## src/rtl/cpu_pkg.sv

```systemverilog
// Shared types and constants for the instruction-fetch front end.
package cpu_pkg;

  localparam int XLEN = 32;
  localparam logic [XLEN-1:0] RESET_VEC_DEF = 32'h0000_0000;
  localparam int PC_STEP_DEF = 4;

  typedef enum logic [1:0] {
    FETCH  = 2'd0,
    VALID  = 2'd1,
    HALTED = 2'd2
  } fetch_state_t;

  // Instructions are word aligned; the low two address bits are dropped.
  function automatic logic [XLEN-1:0] align_target(input logic [XLEN-1:0] target);
    return {target[XLEN-1:2], 2'b00};
  endfunction

endpackage

```

## src/rtl/pc_inc.sv

```systemverilog
// Sequential next-PC adder; the carry out of the top bit is discarded so the PC wraps.
module pc_inc
  import cpu_pkg::*;
#(
  parameter int PC_STEP = PC_STEP_DEF
) (
  input  logic [XLEN-1:0] pc,
  output logic [XLEN-1:0] pc_next
);

  assign pc_next = pc + XLEN'(PC_STEP);

endmodule

```

## src/rtl/pc_fetch_unit.sv

```systemverilog
// Instruction-fetch front end: PC register, single-outstanding imem port,
// valid/ready delivery to decode and branch/jump redirect handling.
module pc_fetch_unit
  import cpu_pkg::*;
#(
  parameter logic [31:0] RESET_VEC = RESET_VEC_DEF,
  parameter int          PC_STEP   = PC_STEP_DEF
) (
  input  logic        clk,
  input  logic        reset,
  output logic        imem_req,
  output logic [31:0] imem_addr,
  input  logic        imem_ack,
  input  logic [31:0] imem_rdata,
  output logic [31:0] instr_out,
  output logic [31:0] instr_pc,
  output logic        instr_valid,
  input  logic        instr_ready,
  input  logic        branch_taken,
  input  logic [31:0] branch_target,
  input  logic        jump,
  input  logic [31:0] jump_target,
  input  logic        halt,
  output logic        halted,
  output logic        misalign
);

  fetch_state_t state, state_nx;
  logic [31:0]  pc, pc_nx, pc_seq;
  logic         redirect_pending, redirect_pending_nx;
  logic [31:0]  pending_target, pending_target_nx;
  logic         halt_latched, halt_latched_nx;
  logic         req_nx, valid_nx, halted_nx, misalign_nx;
  logic         load_instr;
  logic         redirect_now, handshake, halt_any;
  logic [31:0]  raw_target, target;

  pc_inc #(.PC_STEP(PC_STEP)) u_pc_inc (
    .pc      (pc),
    .pc_next (pc_seq)
  );

  assign imem_addr    = pc;
  assign redirect_now = branch_taken | jump;
  assign raw_target   = branch_taken ? branch_target : jump_target;
  assign target       = align_target(raw_target);
  assign handshake    = instr_valid & instr_ready;
  assign halt_any     = halt_latched | halt;

  always_comb begin
    state_nx            = state;
    pc_nx               = pc;
    redirect_pending_nx = redirect_pending;
    pending_target_nx   = pending_target;
    halt_latched_nx     = halt_latched | halt;
    load_instr          = 1'b0;
    misalign_nx         = 1'b0;

    case (state)
      FETCH: begin
        misalign_nx = redirect_now & (|raw_target[1:0]);
        if (!imem_req) begin
          // No request is outstanding yet, so a redirect can retarget directly.
          if (redirect_now) pc_nx = target;
        end else if (imem_ack) begin
          if (redirect_now) begin
            pc_nx               = target;
            redirect_pending_nx = 1'b0;
          end else if (redirect_pending) begin
            pc_nx               = pending_target;
            redirect_pending_nx = 1'b0;
          end else begin
            load_instr = 1'b1;
            pc_nx      = pc_seq;
            state_nx   = VALID;
          end
        end else if (redirect_now) begin
          // The request stays up; its data is discarded when the ack arrives.
          redirect_pending_nx = 1'b1;
          pending_target_nx   = target;
        end
      end

      VALID: begin
        if (handshake && halt_any) begin
          state_nx = HALTED;
        end else if (redirect_now) begin
          pc_nx       = target;
          state_nx    = FETCH;
          misalign_nx = |raw_target[1:0];
        end else if (handshake) begin
          state_nx = FETCH;
        end
      end

      HALTED: begin
        state_nx = HALTED;
      end

      default: begin
        state_nx = FETCH;
      end
    endcase

    req_nx    = (state_nx == FETCH);
    valid_nx  = (state_nx == VALID);
    halted_nx = (state_nx == HALTED);
  end

  always_ff @(posedge clk or posedge reset) begin
    if (reset) begin
      state            <= FETCH;
      pc               <= RESET_VEC;
      imem_req         <= 1'b0;
      instr_out        <= 32'h0;
      instr_pc         <= 32'h0;
      instr_valid      <= 1'b0;
      halted           <= 1'b0;
      misalign         <= 1'b0;
      redirect_pending <= 1'b0;
      pending_target   <= 32'h0;
      halt_latched     <= 1'b0;
    end else begin
      state            <= state_nx;
      pc               <= pc_nx;
      imem_req         <= req_nx;
      instr_valid      <= valid_nx;
      halted           <= halted_nx;
      misalign         <= misalign_nx;
      redirect_pending <= redirect_pending_nx;
      pending_target   <= pending_target_nx;
      halt_latched     <= halt_latched_nx;
      if (load_instr) begin
        instr_out <= imem_rdata;
        instr_pc  <= pc;
      end
    end
  end

endmodule

```

## config.mk

```make
export PLATFORM = ihp-sg13g2
export DESIGN_NAME = pc_fetch_unit
export DESIGN_NICKNAME = d
export VERILOG_FILES = /design/src/rtl/cpu_pkg.sv /design/src/rtl/pc_inc.sv /design/src/rtl/pc_fetch_unit.sv
export SDC_FILE = /design/constraint.sdc
export NUM_CORES = 1
export LEC_CHECK = 0
export BUFFER_PORTS_ARGS = -buffer_cell sg13g2_buf_4
export CORE_MARGIN = 22
export CORE_UTILIZATION = 54
export DETAILED_ROUTE_END_ITERATION = 10
export PLACE_DENSITY = 0.81
export SLEW_MARGIN = 40
export SYNTH_ARGS = -nofsm -noshare
export SYNTH_HDL_FRONTEND = slang
export SYNTH_SLANG_ARGS = --single-unit
export TNS_END_PERCENT = 10
```

## constraint.sdc

```tcl
create_clock -name clk -period 3.6 [get_ports clk]
set_input_delay 0.54 -clock clk [delete_from_list [all_inputs] [get_ports clk]]
set_output_delay 0.54 -clock clk [all_outputs]
set_load 0.005 [all_outputs]
```

Yosys cells after proc, flatten, opt, wreduce, memory -nomap -nowiden
Cells that the tools add are included.
{"block": "classes", "addsub": 1, "eq_ne": 6, "muxes": 26, "bitwise_logic": 5, "reduce_logical": 9}
{"operator": "2-to-1 mux 32 bit", "count": 7}
{"operator": "one-hot mux 32 bit (2 select lines)", "count": 1}
{"operator": "adder 32 x 3 -> 32 bit, second input constant", "count": 1}
{"operator": "2-to-1 mux 2 bit", "count": 7}
{"operator": "2-to-1 mux 1 bit", "count": 9}
{"operator": "one-hot mux 2 bit (3 select lines)", "count": 1}
{"operator": "AND reduction 3 bit", "count": 2}
{"operator": "equality test 2 x 1 -> 1 bit, second input constant", "count": 2}
{"operator": "equality test 2 bit, second input constant", "count": 2}
{"operator": "zero test 2 bit", "count": 2}
{"operator": "AND reduction 4 bit", "count": 1}
{"operator": "nonzero test 2 bit", "count": 2}
{"operator": "!= test 3 bit, second input constant", "count": 1}
{"operator": "bitwise AND 1 bit", "count": 2}
{"operator": "!= test 2 bit, second input constant", "count": 1}
{"operator": "bitwise OR 1 bit", "count": 2}
{"operator": "one-hot mux 1 bit (2 select lines)", "count": 1}
{"operator": "OR reduction 2 bit", "count": 1}
{"operator": "logical AND 1 bit", "count": 1}
{"operator": "inverter 1 bit", "count": 1}
{"block": "totals", "ff_bits": 134, "input_bits": 103}

Logic depth before layout (Yosys ltp)
Gate-level depths: netlist of the first run.
{"block": "logic_depth", "depth_word": 6, "depth_mapped": 9}

Modules after synthesis
From an unflattened synthesis of the first run, not the netlist that was laid out.
{"block": "unflattened", "hier_cells": 593, "area_unflattened_um2": 11866.9}
{"mod": "pc_fetch_unit", "instances": 1, "cells_each": 511, "area_each_um2": 10936.1}
{"mod": "pc_inc", "instances": 1, "cells_each": 82, "area_each_um2": 930.8}

Least setup slack after synthesis of the first run
Ideal clock, no wire load.
{"block": "synth_path", "path_type": "in2reg", "start": "input port jump", "end": "register instr_out[0]", "setup_ps": 122, "arrival_ps": 1482, "setup_slack_ps": 1996, "cell_stages": 8, "path_buffers": 4, "cell_sequence": "buf_2 -> or3_1 -> buf_2 -> nor3_2 -> and2_1 -> buf_8 -> buf_4 -> mux2_1"}
{"block": "synth_between", "elab_chain_len": 5}
{"element": "from (decl)", "line": "pc_fetch_unit.sv:21", "text": "input logic jump,"}
{"element": "bitwise OR 1 bit", "line": "pc_fetch_unit.sv:44", "text": "assign redirect_now = branch_taken | jump;"}
{"element": "2-to-1 mux 1 bit", "line": "pc_fetch_unit.sv:66", "text": "if (redirect_now) begin"}
{"element": "2-to-1 mux 1 bit", "line": "pc_fetch_unit.sv:65", "text": "end else if (imem_ack) begin"}
{"element": "2-to-1 mux 1 bit", "line": "pc_fetch_unit.sv:62", "text": "if (!imem_req) begin"}
{"element": "2-to-1 mux 1 bit", "line": "pc_fetch_unit.sv:59", "text": "case (state)"}
{"element": "to (signal assigned)", "line": "pc_fetch_unit.sv:134", "text": "instr_out <= imem_rdata;"}
{"element": "to (decl)", "line": "pc_fetch_unit.sv:15", "text": "output logic [31:0] instr_out,"}
No other way between the ends.
A chain may end at the register's enable or synchronous reset.

Worst setup path in the final report of the first run
{"block": "layout_path", "start": "register pc[3], in the netlist imem_addr[3]", "end": "register pc[22], in the netlist imem_addr[22]"}
{"block": "layout_between", "elab_chain_len": 6}
{"element": "from (decl)", "line": "pc_fetch_unit.sv:29", "text": "logic [31:0] pc, pc_nx, pc_seq;"}
{"element": "from (signal assigned)", "line": "pc_fetch_unit.sv:125", "text": "pc <= pc_nx;"}
{"element": "adder 32 x 3 -> 32 bit", "line": "pc_inc.sv:11", "text": "assign pc_next = pc + XLEN'(PC_STEP);"}
{"element": "2-to-1 mux 32 bit", "line": "pc_fetch_unit.sv:69", "text": "end else if (redirect_pending) begin"}
{"element": "2-to-1 mux 32 bit", "line": "pc_fetch_unit.sv:66"}
{"element": "2-to-1 mux 32 bit", "line": "pc_fetch_unit.sv:65"}
{"element": "2-to-1 mux 32 bit", "line": "pc_fetch_unit.sv:62"}
{"element": "one-hot mux 32 bit (2 select lines)", "line": "pc_fetch_unit.sv:59"}
No other way between the ends. The select of a mux whose other input is x is not followed.

==> results of run 1 <==
## kinds of logic (layout without fill, tap and decap cells)
kind of cell           after synthesis  in the layout  synth area share [%]
AOI/OAI and AO/OA                  179            179                 14.70
buffers and inverters               92            365                 6.197
DFF                                132            132                 52.21
muxes                               58             58                 8.511
and+or+nand+nor                    243            243                 18.38
## cell usage after synthesis (4+ instances only)
library cell and number:
sg13g2_nor4_2 4, sg13g2_buf_4 9, sg13g2_dfrbpq_1 132, sg13g2_a22oi_1 29, sg13g2_nand4_1 27, sg13g2_a21oi_1 39
sg13g2_mux2_1 57, sg13g2_buf_2 21, sg13g2_or3_1 7, sg13g2_inv_1 29, sg13g2_and3_1 5, sg13g2_nand2_1 72
sg13g2_nand2b_1 9, sg13g2_a221oi_1 11, sg13g2_nor2b_1 25, sg13g2_o21ai_1 77, sg13g2_nor3_1 8, sg13g2_buf_1 30
sg13g2_or4_1 4, sg13g2_a21o_1 22, sg13g2_nand3_1 22, sg13g2_and2_1 25, sg13g2_nor2_1 18, sg13g2_and4_1 9
## power groups by stage
stage          clock network [mW]  registers (mW)  logic, mW
2_1_floorplan                   0            3.14      0.886
3_3_place_gp                    0            3.24       1.71
3_5_place_dp                    0            3.26       1.77
4_1_cts                      1.86            3.26       1.79
5_1_grt                      1.93            3.32       1.94
6_report                     1.85            3.26       1.78
## final cells by class
cell class	count	area (um2)	share of cell area, %
Clock buffer	49	1504	8.940
Clock inverter	4	21.77	0.1294
Inverter	29	157.9	0.9382
Multi-Input combinational cell	480	5153	30.63
Sequential cell	132	6467	38.43
Timing Repair Buffer	283	3522	20.93
## layout by cell type (no fill, tap or decap), drive strengths merged
| cell | count |
|---|---|
| nor2 | 18 |
| nand3b | 3 |
| a22oi | 29 |
| nand2b | 9 |
| mux2 | 58 |
| nand4 | 27 |
| a221oi | 11 |
| buf | 332 |
| nand3 | 22 |
| and4 | 9 |
| nor2b | 25 |
| and2 | 25 |
| inv | 33 |
| o21ai | 77 |
| or2 | 2 |
| or4 | 4 |
| a21oi | 40 |
| nor3 | 9 |
| nor4 | 6 |
| dfrbpq | 132 |
| a21o | 22 |
| nand2 | 72 |
| or3 | 7 |
| and3 | 5 |
## path summary, 6_finish.rpt
| kind | startpoint | slack [ns] | endpoint |
|---|---|---|---|
| worst max register to register | imem_addr[3]$_DFFE_PP0P_ | 1.75 | imem_addr[22]$_DFFE_PP0P_ |
| worst max-delay path | imem_addr[3]$_DFFE_PP0P_ | 1.75 | imem_addr[22]$_DFFE_PP0P_ |
| max in group asynchronous | reset | 2.11 | instr_pc[21]$_DFFE_PP0P_ |
| worst min-delay path | pending_target[30]$_DFFE_PP0P_ | 0.28 | pending_target[30]$_DFFE_PP0P_ |
| min in group asynchronous | reset | 0.52 | pending_target[23]$_DFFE_PP0P_ |
| worst min register to register | pending_target[30]$_DFFE_PP0P_ | 0.28 | pending_target[30]$_DFFE_PP0P_ |
## sequential cells by signal, indices dropped and copies added (netlist names), 30 cells and up
name and count:
imem_addr 32, instr_out 32, instr_pc 32, pending_target 30
## critical path: stages, from the launching register on
cell and delay, ns:
sg13g2_dfrbpq_1 0.29, sg13g2_nand4_1 0.45, sg13g2_nor4_2 0.40, sg13g2_buf_1 0.23, sg13g2_nand4_1 0.16, sg13g2_and3_1 0.13, sg13g2_o21ai_1 0.07
## routing by layer
layer,GRT usage (%),vias to the layer above
Metal4,0.3359,12
Metal2,27.88,3069
Metal5,0,-
Metal3,18.16,302
Metal1,-,3153
==> implementation parameters, run 1 <==
Parameter                              Value

Die
  Cell row count    39
  Std-Cell Core Area    0.02229 mm2
  Area of the die    0.03820 mm2
  Starting Density    55.57%
  Taps Inserted    0
  Floorplan die width    195.5 um
  I/O pin total    203
  Die height    195.5 um

Timing
  Final Hold Viols    0
  Slew headroom    81.79%
  Endpoints failing setup    0
  Max Transition Viols Final    0
  Worst clock skew on the final layout    0.005495 ns
  Final worst slack    1.747 ns
  Minimum clock period after layout    1.853 ns
  Worst Tran Pin Value    0.4566 ns
  Number of max-fanout violations in the final report    1
  Final Cycle Share    51.46%
  Unrepaired setup endpoints after global routing    false
  Maximum clock rate    539.8 MHz
  Setup tns final    0 ns
  Min Hold Slack    0.2804 ns

Clocking
  Buffer count from post-CTS setup fixing    0
  Resize count post-CTS    0
  Insertion delay of the later-clocked pin in the worst-skew pair    0.36 ns
  CTS H-tree lvls    5
  Maximum number of buffers from clock root to sink    3
  Master cell of the clock root buffer    sg13g2_buf_8
  Clock-pin slew on the worst setup and hold paths    0.03 ns
  TritonCTS clock tree    built
  CTS Buf Count    49
  Hold buffer count at cts    0
  Clk sinks    132

Finish
  Area Growth Syn to Fin    35.83%
  Count of nets after finishing    1078
  Filler Cell Count    927
  Fraction of final layout cells sized beyond drive strength 1    26.51%
  Design Area, Final    0.01682 mm2
  Number of cells in the finished layout apart from fillers    977
  Utilization of the core after routing    75.48%
  Antenna diode instance count    0

Route
  Number of antenna-violating nets in the routed design    0
  Ratio of routed vias to standard cells    6.690
  Average wire per cell in the routed design    33.43 um
  Number of DRC markers after the initial detailed-route iteration    501
  Top Metal Used    Metal5
  Metal3 routed wirelength    14870 um
  Metal2 wire length    16100 um
  Metal4 layer wire length in the routed design    1645 um
  Count of TritonRoute iterations in the first routing pass    4
  Post-detailed-routing wire length    32660 um
  Drt drc    0
  Count of vias placed by the detailed router    6536

Power
  Combinational group share of total power    25.8%
  Power per standard cell area    409.9 mW/mm2
  Reported net switching power    1.731 mW
  Int Power    5.165 mW
  Overall power of the completed layout    6.896 mW
  Sequential cell fraction of total power    47.3%
  Clock network fraction of design power    26.9%
  Static Leak    498.0 nW
  Max VDD drop    4249 uV
  Switching Fraction    25.09%

Synthesis
  Flop and latch count out of synthesis    132
  Number of nets produced by synthesis    807
  Average cell area after synthesis    17.60 um2
  Area fraction of the dominant cell type after synthesis    52.21%
  Gate count of the mapped netlist    704
  Count of synthesis-stage warnings from yosys    1
  Biggest area consumer among synthesized cells    sg13g2_dfrbpq_1
  Most area-consuming cells after synthesis    sg13g2_dfrbpq_1 52%, sg13g2_mux2_1 8.3%, sg13g2_o21ai_1 5.6%, sg13g2_nand2_1 4.2%, sg13g2_a21oi_1 2.9%
  Combined area of all synthesized cells    0.01239 mm2
  Primary flip-flop cell chosen by synthesis mapping    sg13g2_dfrbpq_1
  Sequential cell area fraction in the yosys report    52.21%
  Number of distinct library cells after synthesis    31

GRT
  Number of antenna violations at the first check in global routing    0
  Global-route wire length before repair    49440 um
  Overflow left after global routing    0
  Number of global-route vias before repair    6711
  Largest net degree at the start of global routing    17
  GRT Util Overall    11.31%

Placed design
  Number of buffers inserted by port buffering    202
  Placed wire-length estimate    25970 um
  Pre-CTS setup slack    1.517 ns
  RD Place Congestion    0.6067
  Placed Area    0.01530 mm2
  Cells after DPL    924

Critical path
  Register-to-Register Path Depth    6
  Element type at the critical path start    flop
  CP endpoint kind    flop
  Peak fanout along the critical path    7
  Arrival time at the worst endpoint    2.08 ns
  CP Class    flop to flop
  Data required, critical path    3.83 ns

Job
  Max capacitance violation total    0

Run status
  Failing checks    fanout limit
  Result of the run    complete, but fails checks

Worst hold path
  Hold Path Stages    2
  Kind of path behind the tightest hold check    flop to flop
(Power assumes the default switching activity.)
==> run 2, diff against run 1 <==
- ABC_AREA: default -> 1
- CORE_UTILIZATION: 54 -> 47
- PLACE_DENSITY: 0.81 -> 0.75
- clock period: 3.6 -> 1.7 ns (I/O delays scaled with it)
==> implementation parameters, run 2 <==
Parameter                              Value

GRT
  Number of antenna violations at the first check in global routing    0 (unchanged)
  Global-route wire length before repair    44540 um (was 49440 um)
  Number of global-route vias before repair    6385 (was 6711)
  GRT Util Overall    9.794% (was 11.31%)
  Largest net degree at the start of global routing    17 (unchanged)
  Overflow left after global routing    0 (unchanged)

Finish
  Antenna diode instance count    0 (unchanged)
  Count of nets after finishing    1114 (was 1078)
  Fraction of final layout cells sized beyond drive strength 1    30.11% (was 26.51%)
  Most frequent cells in the layout    205 x sg13g2_buf_4, 131 x sg13g2_dfrbpq_1, 118 x sg13g2_nand2_1, 98 x sg13g2_buf_1, 96 x sg13g2_o21ai_1 (was 202 x sg13g2_buf_4, 132 x sg13g2_dfrbpq_1, 80 x sg13g2_buf_1, 77 x sg13g2_o21ai_1, 72 x sg13g2_nand2_1)
  Design Area, Final    0.01662 mm2 (was 0.01682 mm2)
  Area Growth Syn to Fin    45.19% (was 35.83%)
  Commonest non-fill, non-tap cell in the layout    sg13g2_buf_4 (unchanged)

Route
  Metal4 layer wire length in the routed design    1046 um (was 1645 um)
  Number of DRC markers after the initial detailed-route iteration    377 (was 501)
  Count of TritonRoute iterations in the first routing pass    4 (unchanged)
  Ratio of routed vias to standard cells    6.038 (was 6.690)
  Post-detailed-routing wire length    29220 um (was 32660 um)
  Count of vias placed by the detailed router    6117 (was 6536)
  Average wire per cell in the routed design    28.85 um (was 33.43 um)
  Metal2 wire length    14170 um (was 16100 um)
  Number of antenna-violating nets in the routed design    0 (unchanged)
  Metal3 routed wirelength    13990 um (was 14870 um)
  Drt drc    0 (unchanged)

Timing
  Number of max-fanout violations in the final report    1 (unchanged)
  Unrepaired setup endpoints after global routing    true (was false)
  Slew headroom    90.37% (was 81.79%)
  Max Transition Viols Final    0 (unchanged)
  Minimum clock period after layout    2.234 ns (was 1.853 ns)
  Setup tns final    -4.838 ns (was 0 ns)
  Worst Tran Pin Value    0.2414 ns (was 0.4566 ns)
  Maximum clock rate    447.5 MHz (was 539.8 MHz)
  Final Cycle Share    131.4% (was 51.46%)
  Endpoints failing setup    14 (was 0)
  Final Hold Viols    0 (unchanged)
  Worst clock skew on the final layout    0.005653 ns (was 0.005495 ns)
  Final worst slack    -0.5345 ns (was 1.747 ns)

Die
  Area of the die    0.04002 mm2 (was 0.03820 mm2)
  Std-Cell Core Area    0.02410 mm2 (was 0.02229 mm2)
  Taps Inserted    0 (unchanged)
  Starting Density    47.49% (was 55.57%)
  Die height    200.1 um (was 195.5 um)
  I/O pin total    203 (unchanged)
  Floorplan die width    200.1 um (was 195.5 um)
  Cell row count    41 (was 39)

Clocking
  CTS H-tree lvls    5 (unchanged)
  Insertion delay of the later-clocked pin in the worst-skew pair    0.36 ns (about the same)
  Clk sinks    132 (unchanged)
  TritonCTS clock tree    built (unchanged)
  Clock-pin slew on the worst setup and hold paths    0.03 ns (about the same)
  Hold buffer count at cts    0 (unchanged)
  Maximum number of buffers from clock root to sink    3 (unchanged)
  Master cell of the clock root buffer    sg13g2_buf_8 (unchanged)
  CTS Buf Count    49 (unchanged)

Power
  Power per standard cell area    877.0 mW/mm2 (was 409.9 mW/mm2)
  Static Leak    629.6 nW (was 498.0 nW)
  Overall power of the completed layout    14.58 mW (was 6.896 mW)
  Max VDD drop    24000 uV (was 4249 uV)

Synthesis
  Share of cell area taken by muxes after synthesis    6.182% (was 8.511%)
  Average cell area after synthesis    16.88 um2 (was 17.60 um2)
  Area share of xor/xnor cells in the synthesized design    0% (unchanged)
  Count of synthesis-stage warnings from yosys    1 (unchanged)
  Number of nets produced by synthesis    781 (was 807)
  Gate count of the mapped netlist    678 (was 704)
  Most area-consuming cells after synthesis    sg13g2_dfrbpq_1 56%, sg13g2_nand2_1 7.8%, sg13g2_o21ai_1 7.6%, sg13g2_mux2_1 6.2%, sg13g2_inv_1 3.2% (was sg13g2_dfrbpq_1 52%, sg13g2_mux2_1 8.3%, sg13g2_o21ai_1 5.6%, sg13g2_nand2_1 4.2%, sg13g2_a21oi_1 2.9%)
  Primary flip-flop cell chosen by synthesis mapping    sg13g2_dfrbpq_1 (unchanged)
  Biggest area consumer among synthesized cells    sg13g2_dfrbpq_1 (unchanged)
  Simple-gate area share of the yosys netlist    15.68% (was 18.38%)
  Number of distinct library cells after synthesis    27 (was 31)
  Combined area of all synthesized cells    0.01145 mm2 (was 0.01239 mm2)
  Largest family of logic cells by synthesized area    compound AO/OA/AOI/OAI gates (was simple AND/OR/NAND/NOR gates)
  Flop and latch count out of synthesis    132 (unchanged)
  Area fraction of the dominant cell type after synthesis    56.50% (was 52.21%)
  Most instantiated library cell after synthesis    sg13g2_dfrbpq_1 (unchanged)
  Synthesized-area fraction occupied by ao, oa, aoi and oai cells    15.78% (was 14.70%)
  Sequential cell area fraction in the yosys report    56.50% (was 52.21%)
  Most used standard cells in the synthesized netlist    132 x sg13g2_dfrbpq_1, 123 x sg13g2_nand2_1, 96 x sg13g2_o21ai_1, 67 x sg13g2_inv_1, 39 x sg13g2_mux2_1 (was 132 x sg13g2_dfrbpq_1, 77 x sg13g2_o21ai_1, 72 x sg13g2_nand2_1, 57 x sg13g2_mux2_1, 39 x sg13g2_a21oi_1)

Run status
  Result of the run    complete, but fails checks (unchanged)
  Failing checks    fanout limit, setup timing (was fanout limit)

Critical path
  Register-to-Register Path Depth    15 (was 6)
  Critical register-to-register path startpoint    imem_addr[3]$_DFFE_PP0P_ (unchanged)
  Crit path capture    imem_addr[28]$_DFFE_PP0P_ (was imem_addr[22]$_DFFE_PP0P_)
  CP endpoint kind    flop (unchanged)
  Data required, critical path    1.93 ns (was 3.83 ns)
  CP Class    flop to flop (unchanged)
  Register-to-register setup slack    -0.53 ns (was 1.75 ns)
  Launching instance or port of the critical path    imem_addr[3]$_DFFE_PP0P_ (unchanged)
  Arrival time at the worst endpoint    2.47 ns (was 2.08 ns)
  Peak fanout along the critical path    5 (was 7)
  Capture instance of the worst register-to-register path    imem_addr[28]$_DFFE_PP0P_ (was imem_addr[22]$_DFFE_PP0P_)
  Element type at the critical path start    flop (unchanged)

Placed design
  RD Place Congestion    0.5716 (was 0.6067)
  Number of buffers inserted by port buffering    202 (unchanged)
  Placed wire-length estimate    23380 um (was 25970 um)
  Placed Area    0.01500 mm2 (was 0.01530 mm2)
  Pre-CTS setup slack    -0.3828 ns (was 1.517 ns)

Job
  Max capacitance violation total    0 (unchanged)

Worst hold path
  Kind of path behind the tightest hold check    primary input to flop (was flop to flop)
[run 2: cell types whose count changed after synthesis, sizes merged, moves of 9 or more]
cell and change:
and4 -9, nand4 -21, and2 -24, nor2 +12, buf -25, inv +40, o21ai +19, mux2 -19
nand2 +55, a21oi -17, nor2b -15
[run 2: power breakdown]
group	switching (mW)	internal (mW)
clock network	1.13	2.79
logic	1.85	1.99
registers	0.607	6.21
total	3.59	11.0
[run 2: stage by stage]
stage,hold slack [ns],instances,utilization [%]
final,0.06433,1013,68.96
after global routing,0.04729,1013,68.96
after CTS,0.04568,1011,68.73
after detailed placement,0.2819,957,62.23
after global placement,0.2796,957,62.23
after floorplan,0.2680,678,-
[run 2: repair_timing]
| item | CTS | global route |
|---|---|---|
| gates resized for setup | 13 | 14 |
| endpoints found under the setup margin | 13 | 16 |
| setup buffers | 1 | 2 |
| pin swaps | 3 | 5 |
[run 2: worst min path at each step]
| stage | start | slack [ns] | depth (start not counted) | end |
|---|---|---|---|---|
| final | imem_ack | 0.06 | 2 | redirect_pending$_DFFE_PP0P_ |
| after global routing | imem_ack | 0.05 | 2 | redirect_pending$_DFFE_PP0P_ |
| after CTS | imem_ack | 0.05 | 2 | redirect_pending$_DFFE_PP0P_ |
| after detailed placement | pending_target[24]$_DFFE_PP0P_ | 0.28 | 2 | pending_target[24]$_DFFE_PP0P_ |
| after global placement | pending_target[9]$_DFFE_PP0P_ | 0.28 | 2 | pending_target[9]$_DFFE_PP0P_ |
| after floorplan | pending_target[10]$_DFFE_PP0P_ | 0.27 | 2 | pending_target[10]$_DFFE_PP0P_ |
[run 2: critical path, cell delays in order, from the launching register on]
cell             delay (ns)
sg13g2_dfrbpq_2        0.18
sg13g2_nand2_2         0.06
sg13g2_nor2_2          0.07
sg13g2_nand4_1         0.16
sg13g2_nor3_2          0.12
sg13g2_nand4_1         0.20
sg13g2_nor3_2          0.16
sg13g2_nand4_1         0.18
sg13g2_nor3_2          0.12
sg13g2_nand4_1         0.20
sg13g2_nor3_2          0.20
sg13g2_buf_1           0.11
sg13g2_nand3_1         0.10
sg13g2_a21oi_2         0.09
sg13g2_nand2b_1        0.08
sg13g2_a22oi_1         0.07
[run 2: cell type report]
class / count / area, um2
multi-input cells: 439 / 4355
clock inverters: 4 / 21.77
inverters: 69 / 401.0
repair buffers: 320 / 3870
clock buffers: 49 / 1504
flip-flops and latches: 132 / 6468
fillers: 1062 / 7483
[run 2: routing by layer]
layer   vias up  global-route usage, %  share of wire (%)
Metal4        2                 0.2480                3.6
Metal3      172                  16.18                 48
Metal1     3094                      -                  -
Metal5        -                      0              0.041
Metal2     2849                  23.60                 48
[run 2: cell families (layout without fill, tap and decap cells)]
family	after synthesis	in the layout
AO/OA/AOI/OAI	179	179
buffers and inverters	107	442
flip-flops	132	132
multiplexers	39	39
AND/OR/NAND/NOR	221	221
